File: config.mk
export PLATFORM = ihp-sg13g2
export DESIGN_NAME = pipeline_hazard_ctrl
export DESIGN_NICKNAME = d
export VERILOG_FILES = /design/src/rtl/pipeline_hazard_ctrl.sv
export SDC_FILE = /design/constraint.sdc
export NUM_CORES = 1
export LEC_CHECK = 0
export BUFFER_PORTS_ARGS = -buffer_cell sg13g2_buf_2
export CORE_MARGIN = 24
export CORE_UTILIZATION = 56
export CTS_CLUSTER_SIZE = 6
export DETAILED_ROUTE_END_ITERATION = 10
export GPL_ROUTABILITY_DRIVEN = 0
export PLACE_DENSITY = 0.85
export RECOVER_POWER = 50
export SLEW_MARGIN = 30
export SYNTH_ARGS = -nofsm -noshare
export SYNTH_HDL_FRONTEND = slang
export SYNTH_SLANG_ARGS = --single-unit
File: constraint.sdc
create_clock -name clk_i -period 3.1 [get_ports clk_i]
set_input_delay 0.155 -clock clk_i [delete_from_list [all_inputs] [get_ports clk_i]]
set_output_delay 0.155 -clock clk_i [all_outputs]
set_load 0.005 [all_outputs]
File: src/rtl/pipeline_hazard_ctrl.sv
// Hazard/sequencing controller for the 3-stage F->D->W core: load-use interlock,
// branch/trap flushes, and the data-memory request wait machine with timeout watchdog.
module pipeline_hazard_ctrl #(
   parameter int DW      = 32,
   parameter int RW      = 5,
   parameter int TIMEOUT = 16
) (
   input  logic          clk_i,
   input  logic          rst_ni,
   input  logic [RW-1:0] rs1_d_i,
   input  logic [RW-1:0] rs2_d_i,
   input  logic          rs1_used_d_i,
   input  logic          rs2_used_d_i,
   input  logic [RW-1:0] rd_w_i,
   input  logic          load_w_i,
   input  logic          mem_op_d_i,
   input  logic          dmem_ack_i,
   output logic          dmem_req_o,
   input  logic          branch_taken_d_i,
   input  logic          trap_i,
   input  logic          imem_valid_i,
   output logic          stall_f_o,
   output logic          stall_d_o,
   output logic          flush_d_o,
   output logic          flush_w_o,
   output logic          bus_err_o,
   output logic [DW-1:0] stall_cnt_o
);

   localparam int CW = $clog2(TIMEOUT + 1);
   localparam logic [0:0] ST_RUN       = 1'b0;
   localparam logic [0:0] ST_DMEM_WAIT = 1'b1;

   logic [0:0]    state_q, state_d;
   logic [CW-1:0] wcnt_q, wcnt_d;
   logic          bus_err_q, bus_err_d;
   logic [DW-1:0] stall_cnt_q, stall_cnt_d;

   logic lu, timeout;
   logic sf, sd, fd, fw, req;

   assign lu = load_w_i && (rd_w_i != '0) &&
               ((rs1_used_d_i && (rs1_d_i == rd_w_i)) ||
                (rs2_used_d_i && (rs2_d_i == rd_w_i)));
   assign timeout = (wcnt_q == CW'(TIMEOUT));

   always_comb begin
      sf        = 1'b0;
      sd        = 1'b0;
      fd        = 1'b0;
      fw        = 1'b0;
      req       = 1'b0;
      state_d   = state_q;
      wcnt_d    = wcnt_q;
      bus_err_d = 1'b0;
      case (state_q)
         ST_RUN: begin
            if (trap_i) begin
               fd = 1'b1;
               fw = 1'b1;
            end else if (lu) begin
               sf = 1'b1;
               sd = 1'b1;
               fw = 1'b1;
            end else if (mem_op_d_i) begin
               req = 1'b1;
               if (dmem_ack_i) begin
                  fd = branch_taken_d_i || !imem_valid_i;
                  sf = !branch_taken_d_i && !imem_valid_i;
               end else begin
                  sf      = 1'b1;
                  sd      = 1'b1;
                  fw      = 1'b1;
                  state_d = ST_DMEM_WAIT;
                  wcnt_d  = CW'(1);
               end
            end else begin
               // D advances: a taken branch redirects the PC, otherwise an
               // empty fetch becomes a bubble in D while the PC holds.
               fd = branch_taken_d_i || !imem_valid_i;
               sf = !branch_taken_d_i && !imem_valid_i;
            end
         end
         ST_DMEM_WAIT: begin
            if (trap_i) begin
               fd      = 1'b1;
               fw      = 1'b1;
               state_d = ST_RUN;
               wcnt_d  = '0;
            end else if (dmem_ack_i || timeout) begin
               req       = dmem_ack_i;
               bus_err_d = !dmem_ack_i;
               fd        = branch_taken_d_i || !imem_valid_i;
               sf        = !branch_taken_d_i && !imem_valid_i;
               state_d   = ST_RUN;
               wcnt_d    = '0;
            end else begin
               req    = 1'b1;
               sf     = 1'b1;
               sd     = 1'b1;
               fw     = 1'b1;
               wcnt_d = wcnt_q + CW'(1);
            end
         end
         default: begin
            state_d = ST_RUN;
            wcnt_d  = '0;
         end
      endcase
      stall_cnt_d = (sd && (stall_cnt_q != '1)) ? stall_cnt_q + DW'(1) : stall_cnt_q;
   end

   always_ff @(posedge clk_i or negedge rst_ni) begin
      if (!rst_ni) begin
         state_q     <= ST_RUN;
         wcnt_q      <= '0;
         bus_err_q   <= 1'b0;
         stall_cnt_q <= '0;
      end else begin
         state_q     <= state_d;
         wcnt_q      <= wcnt_d;
         bus_err_q   <= bus_err_d;
         stall_cnt_q <= stall_cnt_d;
      end
   end

   // Combinational controls are gated by reset so a request dies the instant reset asserts.
   assign stall_f_o   = sf  && rst_ni;
   assign stall_d_o   = sd  && rst_ni;
   assign flush_d_o   = fd  && rst_ni;
   assign flush_w_o   = fw  && rst_ni;
   assign dmem_req_o  = req && rst_ni;
   assign bus_err_o   = bus_err_q;
   assign stall_cnt_o = stall_cnt_q;

endmodule
Word level (Yosys, flattened, before mapping)
Index checks and enable logic that the tools add are counted.

cells by class
  $add $sub $neg = 2
  multiply operators = 0
  div/mod/pow operators = 0
  magnitude comparators = 0
  eq/ne operators = 8
  shifts and indexed selects = 0
  muxes and demuxes = 43
  bitwise operators = 1
  reduce and logical (&&, ||, !) cells = 19

operator list
  operator                                        number
  adder 32 x 1 -> 32 bit (second input constant)  1
  != test 32 bit (second input constant)          1
  two-way mux 1 bit                               30
  two-way mux 5 bit                               6
  one-hot mux 1 bit (2 select lines)              6
  logical AND 1 bit                               11
  equality test 5 bit                             2
  one-hot mux 5 bit (2 select lines)              1
  != test 2 bit (second input constant)           4
  adder 5 x 1 -> 5 bit (second input constant)    1
  equality test 5 bit (second input constant)     1
  nonzero test 5 bit                              1
  AND reduction 4 bit                             1
  zero test 1 bit                                 3
  logical OR 1 bit                                3
  NOT 1 bit                                       1

word-level totals
  register bits after elaboration = 39
  bits in latches = 0
  memory bits (writable) = 0
  bits in read-only memories = 0
  input bits = 25
  output and inout bits = 38
  memories = 0

Longest topological paths before layout
Gate-level depths: netlist of run 1.

  word-level depth = 8
  gate-level depth with buffers = 8
  gate-level depth less buffers = 6

Worst setup path before layout of run 1
OpenSTA, ideal clock, no wires.

  path kind = reg-to-reg
  from = reg stall_cnt_q[2] (netlist: stall_cnt_o[2])
  to = reg stall_cnt_q[29] (netlist: stall_cnt_o[29])
  arrival = 1.225 ns
  data required time = 2.982 ns
  path slack = 1.757 ns
  stages on the path, launching flop included = 8
  path buffers = 1
  period minus slack after synthesis = 1.343 ns
  cell sequence = dfrbpq_1 -> and4_1 -> buf_8 -> and3_2 -> nand4_1 -> nor2_2 -> nand4_1 -> mux2_1

on the way
  word-level cells in the longest chain between the ends = 2

RTL lines
  item                                                            line  text
  from (decl)                                                     37    logic [DW-1:0] stall_cnt_q, stall_cnt_d;
  from (signal assigned)                                          123   stall_cnt_q <= stall_cnt_d;
  branches (longest 2 deep; another with adder 32 x 1 -> 32 bit)  n/a

Parallel ways; which one is timed is not known.
A chain may end at the register's enable or synchronous reset.

Worst setup path after layout of run 1
  from = reg state_q
  to = reg stall_cnt_q[6] (netlist: stall_cnt_o[6])

on the way
  word-level cells in the longest chain between the ends = 3

RTL lines
  item                                  line  text
  from (decl)                           34    logic [0:0] state_q, state_d;
  from (signal assigned)                120   state_q <= state_d;
  NOT 1 bit                             n/a
  one-hot mux 1 bit (2 select lines) *  56    case (state_q)
  logical AND 1 bit *                   110   stall_cnt_d = (sd && (stall_cnt_q != '1)) ? stall_cnt_q + DW'(1) : stall_cnt_q;

Every way passes the cells marked *; elsewhere a longest branch is shown, timed or not.

==> impl_metrics.yaml, run 1 <==
drt:
  ant_nets: 0
  drtPass1Iterations: 4
  drt_iter0_drc: 73
  drcViolationCount: 0
  postRouteWirelength_mm: 7.49
  dr_total_vias: 1757
  route.detailed.wl_per_inst_um: 25.0
  avgViaCountPerCell: 5.88
cts:
  cts-root-to-sink-buffers: 2
  post_cts_resized: 0
  h_tree_lvl_count: 3
  root_buf_cell: "sg13g2_buf_4"
  worst_setup_hold_path_clk_slew_ns: 0.04
  worstSkewPairLatency_ns: 0.22
  cts.sink_count: 39
  tritoncts_clock_tree: "done"
  cts_hold_buffers: 0
  inserted_clock_buffers: 9
  post-cts-setup-buffers: 0
timing:
  clock.fmax_ghz: 0.575
  relSlewSlack_pct: 88.0
  hold_slack_ns: 0.185
  hold_violations: 0
  slew_viol_final: 0
  rsz0062_at_grt: "no"
  fin_crit_sh_pct: 56.1
  fin_skew_ns: 0.00545
  worst-slew-pin-transition_ns: 0.301
  period_minus_slack_ns: 1.74
  finalSetupViolations: 0
  drv_fanout: 0
  setup_tns_ns: 0
grt:
  global_route.overflow_total: 0
  grt_usage_pct: 6.05
  wire_length_of_the_first_global_routing_pass_mm: 11.7
  grt_start_max_net_pins: 9
  initial_antenna_violation_count: 0
  grt_pass1_vias: 1825
yosys:
  netlist_top_cells_area: "sg13g2_dfrbpq_1 50%, sg13g2_xnor2_1 10%, sg13g2_nand3_1 4.7%"
  most_frequent_cell_after_synthesis: "sg13g2_dfrbpq_1"
  synth_top_cell_by_area: "sg13g2_dfrbpq_1"
  synth-seq-area-share_pct: 49.5
  synth_top_area_share_pct: 49.5
  primary_flip_flop_cell_chosen_by_synthesis_mapping: "sg13g2_dfrbpq_1"
  post_synth.cell_area_avg_um2: 17.4
  synth_fp_nets: 247
  synth_commonest_cells: "39 x sg13g2_dfrbpq_1, 27 x sg13g2_xnor2_1, 20 x sg13g2_nand3_1"
  synth_seq_cells: 39
  syn_inst: 222
  ys_warnings: 1
  synth_unique_cells: 31
  netlist_area_mm2: 0.00386
placement:
  hpwl_mm: 6.14
  portBuffers: 62
  postPlaceCellArea_mm2: 0.00443
power_and_ir_drop:
  max-vdd-ir-drop_uv: 1930
  total_power_w: 0.00105
  cellLeakagePower_nw: 151
  power.density_mw_per_mm2: 232
floorplan:
  die-area_mm2: 0.0172
  core_area_mm2: 0.00655
  design.portCount: 63
  tapcell.inserted: 0
  fp-row-count: 21
  initial_core_util_pct: 58.9
  die_x_um: 131
  fp.dieH_um: 131
worst_setup_path:
  setup.worst_path.end_class: "flop"
  timing.critical_path.fanout_max: 8
  critPathLaunchType: "flop"
  cp_data_arrival_time_ns: 1.84
  crit_required_ns: 3.20
  criticalPathCategory: "flop to flop"
cells_and_area:
  finish.instance_area_mm2: 0.00452
  fillCellCount: 317
  final_nets: 325
  layout-drive-gt1-share_pct: 16.7
  num_antenna_cells: 0
  area_growth_syn_to_layout_pct: 17.2
run_status:
  outcome: "completed"
flow_run:
  max_cap_violations: 0
worst_hold_path:
  min-delay-path-class: "primary input to flop"
==> registers in the layout, indices dropped and copies added, names as in the netlist <==
signal / count
stall_cnt_o: 32
wcnt_q: 5
state_q: 1
bus_err_o: 1
==> metal layers <==
layer | vias to the layer above | routed length (um) | track usage (%)
Metal3 | 20 | 3380 | 9.48
Metal2 | 780 | 4020 | 15.4
Metal5 | - | 0 | 0
Metal1 | 957 | - | -
Metal4 | 0 | 91 | 0
==> metrics by stage <==
step                util (%)  worst slack [ns]  cells
floorplan                  -              1.76    222
global placement        67.6              1.26    289
detailed placement      67.6              1.19    289
CTS                     69.7              1.37    299
global route            69.0              1.19    299
finish                  69.0              1.36    299
==> cells in the final DEF (no fill, tap or decap) <==
| cell type | synthesis | routed |
|---|---|---|
| sg13g2_a21oi_2 | 1 | 1 |
| sg13g2_a21o_1 | 2 | 2 |
| sg13g2_mux2_1 | 2 | 2 |
| sg13g2_nor4_1 | 2 | 2 |
| sg13g2_a21oi_1 | 8 | 8 |
| sg13g2_buf_4 | 0 | 9 |
| sg13g2_nand2_2 | 1 | 1 |
| sg13g2_a22oi_1 | 3 | 3 |
| sg13g2_nor3_1 | 6 | 6 |
| sg13g2_inv_1 | 10 | 11 |
| sg13g2_nand3_1 | 20 | 20 |
| sg13g2_or4_1 | 1 | 1 |
| sg13g2_or3_1 | 1 | 1 |
| sg13g2_nor2b_1 | 4 | 4 |
| sg13g2_xnor2_1 | 27 | 27 |
| sg13g2_dfrbpq_1 | 39 | 39 |
| sg13g2_or2_1 | 1 | 1 |
| sg13g2_nand2b_1 | 5 | 5 |
| sg13g2_nand2_1 | 11 | 11 |
| sg13g2_buf_2 | 4 | 36 |
| sg13g2_nor2_1 | 7 | 7 |
| sg13g2_buf_1 | 1 | 37 |
| sg13g2_and3_2 | 1 | 1 |
| sg13g2_nand4_1 | 16 | 16 |
| sg13g2_and4_1 | 4 | 4 |
| sg13g2_xor2_1 | 11 | 11 |
| sg13g2_and3_1 | 6 | 6 |
| sg13g2_nor3_2 | 1 | 1 |
| sg13g2_nor2_2 | 1 | 1 |
| sg13g2_o21ai_1 | 11 | 11 |
| sg13g2_and2_1 | 14 | 14 |
==> critical path, stage by stage, from the launching register on <==
cell             delay, ns
sg13g2_dfrbpq_1       0.22
sg13g2_buf_1          0.14
sg13g2_or3_1          0.17
sg13g2_o21ai_1        0.26
sg13g2_buf_1          0.22
sg13g2_buf_1          0.17
sg13g2_buf_1          0.18
sg13g2_nand4_1        0.15
sg13g2_xnor2_1        0.12
==> layout make-up <==
class	instances	area [um^2]	area share (%)
clock inverters	1	5.44	0.120
repair buffers	73	595	13.2
clock buffers	9	131	2.89
inverters	10	54.4	1.20
flip-flops and latches	39	1910	42.3
multi-input cells	167	1830	40.4
==> report_power, final <==
| group | switching (W) | total [W] | internal, W |
|---|---|---|---|
| clock | 0.000104 | 0.000212 | 0.000107 |
| combinational | 0.0000451 | 0.0000915 | 0.0000464 |
| sequential | 0.0000239 | 0.000744 | 0.000720 |
| total | 0.000173 | 0.00105 | 0.000874 |
==> cells by family after synthesis <==
family / after synthesis / synth area share (%)
multiplexers: 2 / 0.941
flip-flops: 39 / 49.5
AND/OR/NAND/NOR: 102 / 25.7
AO/OA/AOI/OAI: 25 / 6.35
XOR/XNOR: 38 / 14.3
buffers and inverters: 16 / 3.15
==> path summary, 6_finish.rpt <==
check | from | end | slack (ns) | cells past startpoint
min in group asynchronous | rst_ni | stall_cnt_o[10] | 0.24 | 1
max in group asynchronous | rst_ni | wcnt_q[2] | 2.16 | 4
hold / removal | dmem_ack_i | state_q | 0.19 | 4
hold reg to reg | stall_cnt_o[3] | stall_cnt_o[3] | 0.29 | 1
setup / recovery | state_q | stall_cnt_o[6] | 1.36 | 8
setup reg to reg | state_q | stall_cnt_o[6] | 1.36 | 8
(Power assumes the default switching activity.)
==> run 2: changes to the inputs <==
--- a/config.mk
+++ b/config.mk
@@ -7,11 +7,11 @@
 export LEC_CHECK = 0
 export BUFFER_PORTS_ARGS = -buffer_cell sg13g2_buf_2
 export CORE_MARGIN = 24
-export CORE_UTILIZATION = 56
+export CORE_UTILIZATION = 53
 export CTS_CLUSTER_SIZE = 6
 export DETAILED_ROUTE_END_ITERATION = 10
 export GPL_ROUTABILITY_DRIVEN = 0
-export PLACE_DENSITY = 0.85
+export PLACE_DENSITY = 0.81
 export RECOVER_POWER = 50
 export SLEW_MARGIN = 30
 export SYNTH_ARGS = -nofsm -noshare
==> constraint.sdc (replaced) <==
create_clock -name clk_i -period 1.7 [get_ports clk_i]
set_input_delay 0.085 -clock clk_i [delete_from_list [all_inputs] [get_ports clk_i]]
set_output_delay 0.085 -clock clk_i [all_outputs]
set_load 0.005 [all_outputs]
==> run 2 against run 1 <==
Net effect: clock skew shrank 0.0022 ns; sequential share of layout area shrank 0.30 points; final area grew 0.72%; first-iteration DRC count grew 30%; utilization shrank 1.5 points; wire length grew 1.1%.
==> impl_metrics.yaml, run 2 (same netlist as run 1, synthesis figures left out) <==
drt:
  metal4_length_um: 108
  metal3_routed_wl_mm: 3.67
  drt_iter0_drc: 95
  route.detailed.wl_per_inst_um: 25.1
  ant_nets: 0
  detail_route.wirelength.metal2_mm: 3.79
  postRouteWirelength_mm: 7.57
  avgViaCountPerCell: 5.97
  drcViolationCount: 0
  drtPass1Iterations: 4
  top_sig_layer: "Metal4"
  dr_total_vias: 1802
worst_hold_path:
  worstHoldPathCells: 4
  hold_path.startpoint: "dmem_ack_i"
  min-delay-path-class: "primary input to flop"
  min_to: "state_q"
worst_setup_path:
  worst_r2r_path_depth: 6
  cp_data_arrival_time_ns: 1.64
  crit_required_ns: 1.81
  criticalPathCategory: "flop to flop"
  worst_path_most_repeated_cell: "sg13g2_nand4_1"
  path_delay_family: "simple AND/OR/NAND/NOR gates"
  timing.critical_path.fanout_max: 7
  timing.critical_path.cells: "and4_1 > and3_2 > nand4_1 > nor2_2 > nand4_1 > mux2_1"
  critical-path-slowest-cell: "sg13g2_and4_1"
  critPathBufInv: 0
  worstReg2RegStart: "stall_cnt_o[2]"
  r2r_end: "stall_cnt_o[30]"
  worst-r2r-setup-slack_ns: 0.17
  critPathLaunchType: "flop"
  setup.worst_path.end_class: "flop"
  cp_slowest_stage_delay_ns: 0.25
cts:
  cts-root-to-sink-buffers: 2
  inserted_clock_buffers: 9
  tritoncts_clock_tree: "done"
  h_tree_lvl_count: 3
  worst_setup_hold_path_clk_slew_ns: 0.04
  cts_hold_buffers: 0
  post_cts_resized: 0
  post-cts-setup-buffers: 0
  cts.sink_count: 39
  root_buf_cell: "sg13g2_buf_4"
  worstSkewPairLatency_ns: 0.22
timing:
  drv_fanout: 0
  rsz0062_at_grt: "no"
  fin_crit_sh_pct: 90.0
  hold_slack_ns: 0.0857
  hold_violations: 0
  worst-slew-pin-transition_ns: 0.247
  relSlewSlack_pct: 90.1
  setup_tns_ns: 0
  clock.fmax_ghz: 0.654
  fin_skew_ns: 0.00320
  finalSetupViolations: 0
  period_minus_slack_ns: 1.53
  slew_viol_final: 0
floorplan:
  tapcell.inserted: 0
  die-area_mm2: 0.0178
  fp-row-count: 21
  core_area_mm2: 0.00674
  initial_core_util_pct: 57.2
  design.portCount: 63
  die_x_um: 133
  fp.dieH_um: 133
cells_and_area:
  num_antenna_cells: 0
  layout-drive-gt1-share_pct: 18.5
  final_nets: 328
  area_growth_syn_to_layout_pct: 18.1
  final_common_cell: "sg13g2_buf_2"
  layout_common_cells: "42 x sg13g2_buf_2, 39 x sg13g2_dfrbpq_1, 34 x sg13g2_buf_1, 27 x sg13g2_xnor2_1, 20 x sg13g2_nand3_1"
  largest_register_ffs: 32
placement:
  hpwl_mm: 6.22
  portBuffers: 62
flow_run:
  max_cap_violations: 0
grt:
  global_route.overflow_total: 0
  grt_start_max_net_pins: 9
  initial_antenna_violation_count: 0
  grt_pass1_vias: 1900
  grt_usage_pct: 6.16
  wire_length_of_the_first_global_routing_pass_mm: 12.1
power_and_ir_drop:
  pwr-share-clk_pct: 20.2
  cellLeakagePower_nw: 157
  power_switching_w: 0.000324
  max-vdd-ir-drop_uv: 3710
  cellInternalPower_w: 0.00160
  power.density_mw_per_mm2: 422
  seq_power_share_pct: 70.7
  power_frac_comb_pct: 9.0
  switching_share_pct: 16.8
run_status:
  outcome: "completed"
-- run 2: changes by cell type in the layout (fill, tap and decap cells not counted) --
| cell | delta |
|---|---|
| sg13g2_buf_1 | -3 |
| sg13g2_buf_2 | +6 |
-- run 2: worst max path at each step --
| stage | cells after the start | endpoint | from |
|---|---|---|---|
| 6_report | 6 | stall_cnt_o[30] | stall_cnt_o[2] |
| 5_1_grt | 6 | stall_cnt_o[30] | stall_cnt_o[2] |
| 4_1_cts | 6 | stall_cnt_o[30] | stall_cnt_o[2] |
| 3_5_place_dp | 9 | stall_cnt_o[30] | rd_w_i[0] |
| 3_3_place_gp | 6 | stall_cnt_o[30] | stall_cnt_o[2] |
| 2_1_floorplan | 7 | stall_cnt_o[29] | stall_cnt_o[2] |
-- run 2: area by class of cell --
cell class / instances / area [um^2]
sequential: 39 / 1910
clock buffer: 9 / 131
fill: 351 / 2190
clock inverter: 1 / 5.44
timing repair buffer: 76 / 628
inverter: 10 / 54.4
multi-input combinational: 167 / 1830
-- run 2: power by group through the flow --
stage | clock network, W | registers [W] | logic (W)
finish | 0.000389 | 0.00136 | 0.000173
global route | 0.000443 | 0.00137 | 0.000196
CTS | 0.000401 | 0.00136 | 0.000182
detailed placement | 0 | 0.00137 | 0.000182
global placement | 0 | 0.00137 | 0.000177
floorplan | 0 | 0.00137 | 0.0000862
-- run 2: through the flow --
stage	total power, W	std cells	setup WS, ns	util (%)	area [um^2]
after floorplan	0.00145	222	0.357	-	3860
after global placement	0.00155	292	0.243	66.0	4450
after detailed placement	0.00156	292	0.177	66.0	4450
after CTS	0.00194	302	0.181	68.1	4590
after global routing	0.00201	302	0.0714	67.5	4550
final	0.00192	302	0.170	67.5	4550
-- run 2: worst reg2reg max path, stage delays in order, from the launching register on --
cell and delay [ns]:
sg13g2_dfrbpq_1 0.22, sg13g2_and4_1 0.25, sg13g2_and3_2 0.19, sg13g2_nand4_1 0.19, sg13g2_nor2_2 0.19, sg13g2_nand4_1 0.19
sg13g2_mux2_1 0.17
-- run 2: routing by layer --
metal | up-vias | GRT usage [%]
Metal2 | 804 | 14.7
Metal1 | 966 | -
Metal4 | 0 | 0
Metal5 | - | 0
Metal3 | 32 | 10.4
==> run 3: changes to the inputs <==
--- a/config.mk
+++ b/config.mk
@@ -7,11 +7,11 @@
 export LEC_CHECK = 0
 export BUFFER_PORTS_ARGS = -buffer_cell sg13g2_buf_2
 export CORE_MARGIN = 24
-export CORE_UTILIZATION = 53
+export CORE_UTILIZATION = 50
 export CTS_CLUSTER_SIZE = 6
 export DETAILED_ROUTE_END_ITERATION = 10
 export GPL_ROUTABILITY_DRIVEN = 0
-export PLACE_DENSITY = 0.81
+export PLACE_DENSITY = 0.77
 export RECOVER_POWER = 50
 export SLEW_MARGIN = 30
 export SYNTH_ARGS = -nofsm -noshare
==> run 3 against run 2 <==
Net effect: clock power about the same; global-route usage down 0.36 points; final area about the same; non-clock buffer count down 1.
==> impl_metrics.yaml, run 3 (same netlist as run 1, synthesis figures left out) <==
run_status:
  outcome: "completed"
timing:
  finalSetupViolations: 0
  rsz0062_at_grt: "no"
  setup_tns_ns: 0
  relSlewSlack_pct: 83.8
  fin_crit_sh_pct: 89.6
  clock.fmax_ghz: 0.657
  fin_skew_ns: 0.00607
  worst-slew-pin-transition_ns: 0.407
  period_minus_slack_ns: 1.52
  slew_viol_final: 0
  drv_fanout: 0
  hold_violations: 0
cts:
  post-cts-setup-buffers: 0
  tritoncts_clock_tree: "done"
  root_buf_cell: "sg13g2_buf_4"
  inserted_clock_buffers: 9
  cts_hold_buffers: 0
  cts-root-to-sink-buffers: 2
  cts.sink_count: 39
  post_cts_resized: 0
  worstSkewPairLatency_ns: 0.22
  h_tree_lvl_count: 3
  worst_setup_hold_path_clk_slew_ns: 0.04
grt:
  grt_start_max_net_pins: 9
  grt_pass1_vias: 1912
  wire_length_of_the_first_global_routing_pass_mm: 12.0
  initial_antenna_violation_count: 0
  global_route.overflow_total: 0
  grt_usage_pct: 5.79
cells_and_area:
  final_nets: 327
  num_antenna_cells: 0
  final-seq-area_mm2: 0.00191
  fin_util_pct: 62.7
  area_growth_syn_to_layout_pct: 18.0
  fillCellCount: 388
  layout-drive-gt1-share_pct: 19.6
  multi_input_comb_area_mm2: 0.00183
  largest_register_ffs: 32
  layout_common_cells: "45 x sg13g2_buf_2, 39 x sg13g2_dfrbpq_1, 30 x sg13g2_buf_1, 27 x sg13g2_xnor2_1, 20 x sg13g2_nand3_1"
  final_common_cell: "sg13g2_buf_2"
power_and_ir_drop:
  max-vdd-ir-drop_uv: 4730
  cellLeakagePower_nw: 190
  power.density_mw_per_mm2: 424
worst_setup_path:
  cp_data_arrival_time_ns: 1.62
  cp_num_cells: 6
  critical_path.endpoint: "stall_cnt_o[29]"
  worst-r2r-setup-slack_ns: 0.18
  worst_r2r_path_depth: 6
  r2r_end: "stall_cnt_o[29]"
  setup.worst_path.end_class: "flop"
  worst_path_most_repeated_cell: "sg13g2_nand4_1"
  worstReg2RegStart: "stall_cnt_o[0]"
  timing.critical_path.fanout_max: 7
  criticalPathCategory: "flop to flop"
  critical_path.startpoint: "stall_cnt_o[0]"
  critical-path-slowest-cell: "sg13g2_dfrbpq_1"
  cp_slowest_stage_delay_ns: 0.24
  timing.critical_path.cells: "and4_1 > and3_2 > nand4_1 > nor2_2 > nand4_1 > mux2_1"
  critPathBufInv: 0
  critPathLaunchType: "flop"
  path_delay_family: "simple AND/OR/NAND/NOR gates"
  crit_required_ns: 1.80
drt:
  postRouteWirelength_mm: 7.47
  dr_total_vias: 1757
  drcViolationCount: 0
  drt_iter0_drc: 96
  avgViaCountPerCell: 5.84
  drtPass1Iterations: 4
  route.detailed.wl_per_inst_um: 24.8
  ant_nets: 0
floorplan:
  tapcell.inserted: 0
  fp.dieH_um: 136
  die-area_mm2: 0.0185
  core_area_mm2: 0.00726
  initial_core_util_pct: 53.1
  die_x_um: 136
  design.portCount: 63
  fp-row-count: 22
worst_hold_path:
  hold_path.startpoint: "dmem_ack_i"
  min-delay-path-class: "primary input to flop"
placement:
  hpwl_mm: 6.07
  portBuffers: 62
flow_run:
  max_cap_violations: 0
-- run 3: changes by cell type in the layout (fill, tap and decap cells not counted), sizes merged --
cell,delta
buf,-1
-- run 3: how the worst min path moves through the flow --
stage	to	slack (ns)	cells after the start
after floorplan	bus_err_o	0.18	0
after global placement	stall_cnt_o[12]	0.28	1
after detailed placement	stall_cnt_o[6]	0.28	1
after CTS	state_q	0.07	1
after global routing	state_q	0.09	4
final	state_q	0.1	4
-- run 3: final cells by class --
class                      count  area share, %
multi-input combinational    167           40.1
clock buffer                   9           2.87
clock inverter                 1          0.120
inverter                      10           1.20
timing repair buffer          75           13.8
sequential                    39           42.0
-- run 3: where the power goes --
group	internal (W)	switching, W	total, W
combinational	0.0000902	0.0000888	0.000179
clock	0.000196	0.000193	0.000389
sequential	0.00131	0.0000485	0.00136
-- run 3: worst reg2reg max path: stages, from the launching register on --
cell	delay, ns
sg13g2_dfrbpq_1	0.24
sg13g2_and4_1	0.24
sg13g2_and3_2	0.19
sg13g2_nand4_1	0.19
sg13g2_nor2_2	0.19
sg13g2_nand4_1	0.18
sg13g2_mux2_1	0.17
-- run 3: per-layer routing --
layer	GRT usage, %	vias up	wire (um)
Metal5	0	-	0
Metal4	0	0	22
Metal3	9.96	14	3560
Metal2	13.6	781	3890
Metal1	-	962	-
-- run 3: per-stage QoR --
stage	instance area, um^2	power, W	cells	hold slack (ns)	setup WS [ns]
after floorplan	3860	0.00145	222	0.182	0.357
after global placement	4450	0.00155	291	0.282	0.141
after detailed placement	4450	0.00156	291	0.282	0.0618
after CTS	4590	0.00195	301	0.0731	0.164
after global routing	4550	0.00201	301	0.0895	0.0412
final	4550	0.00193	301	0.0966	0.177
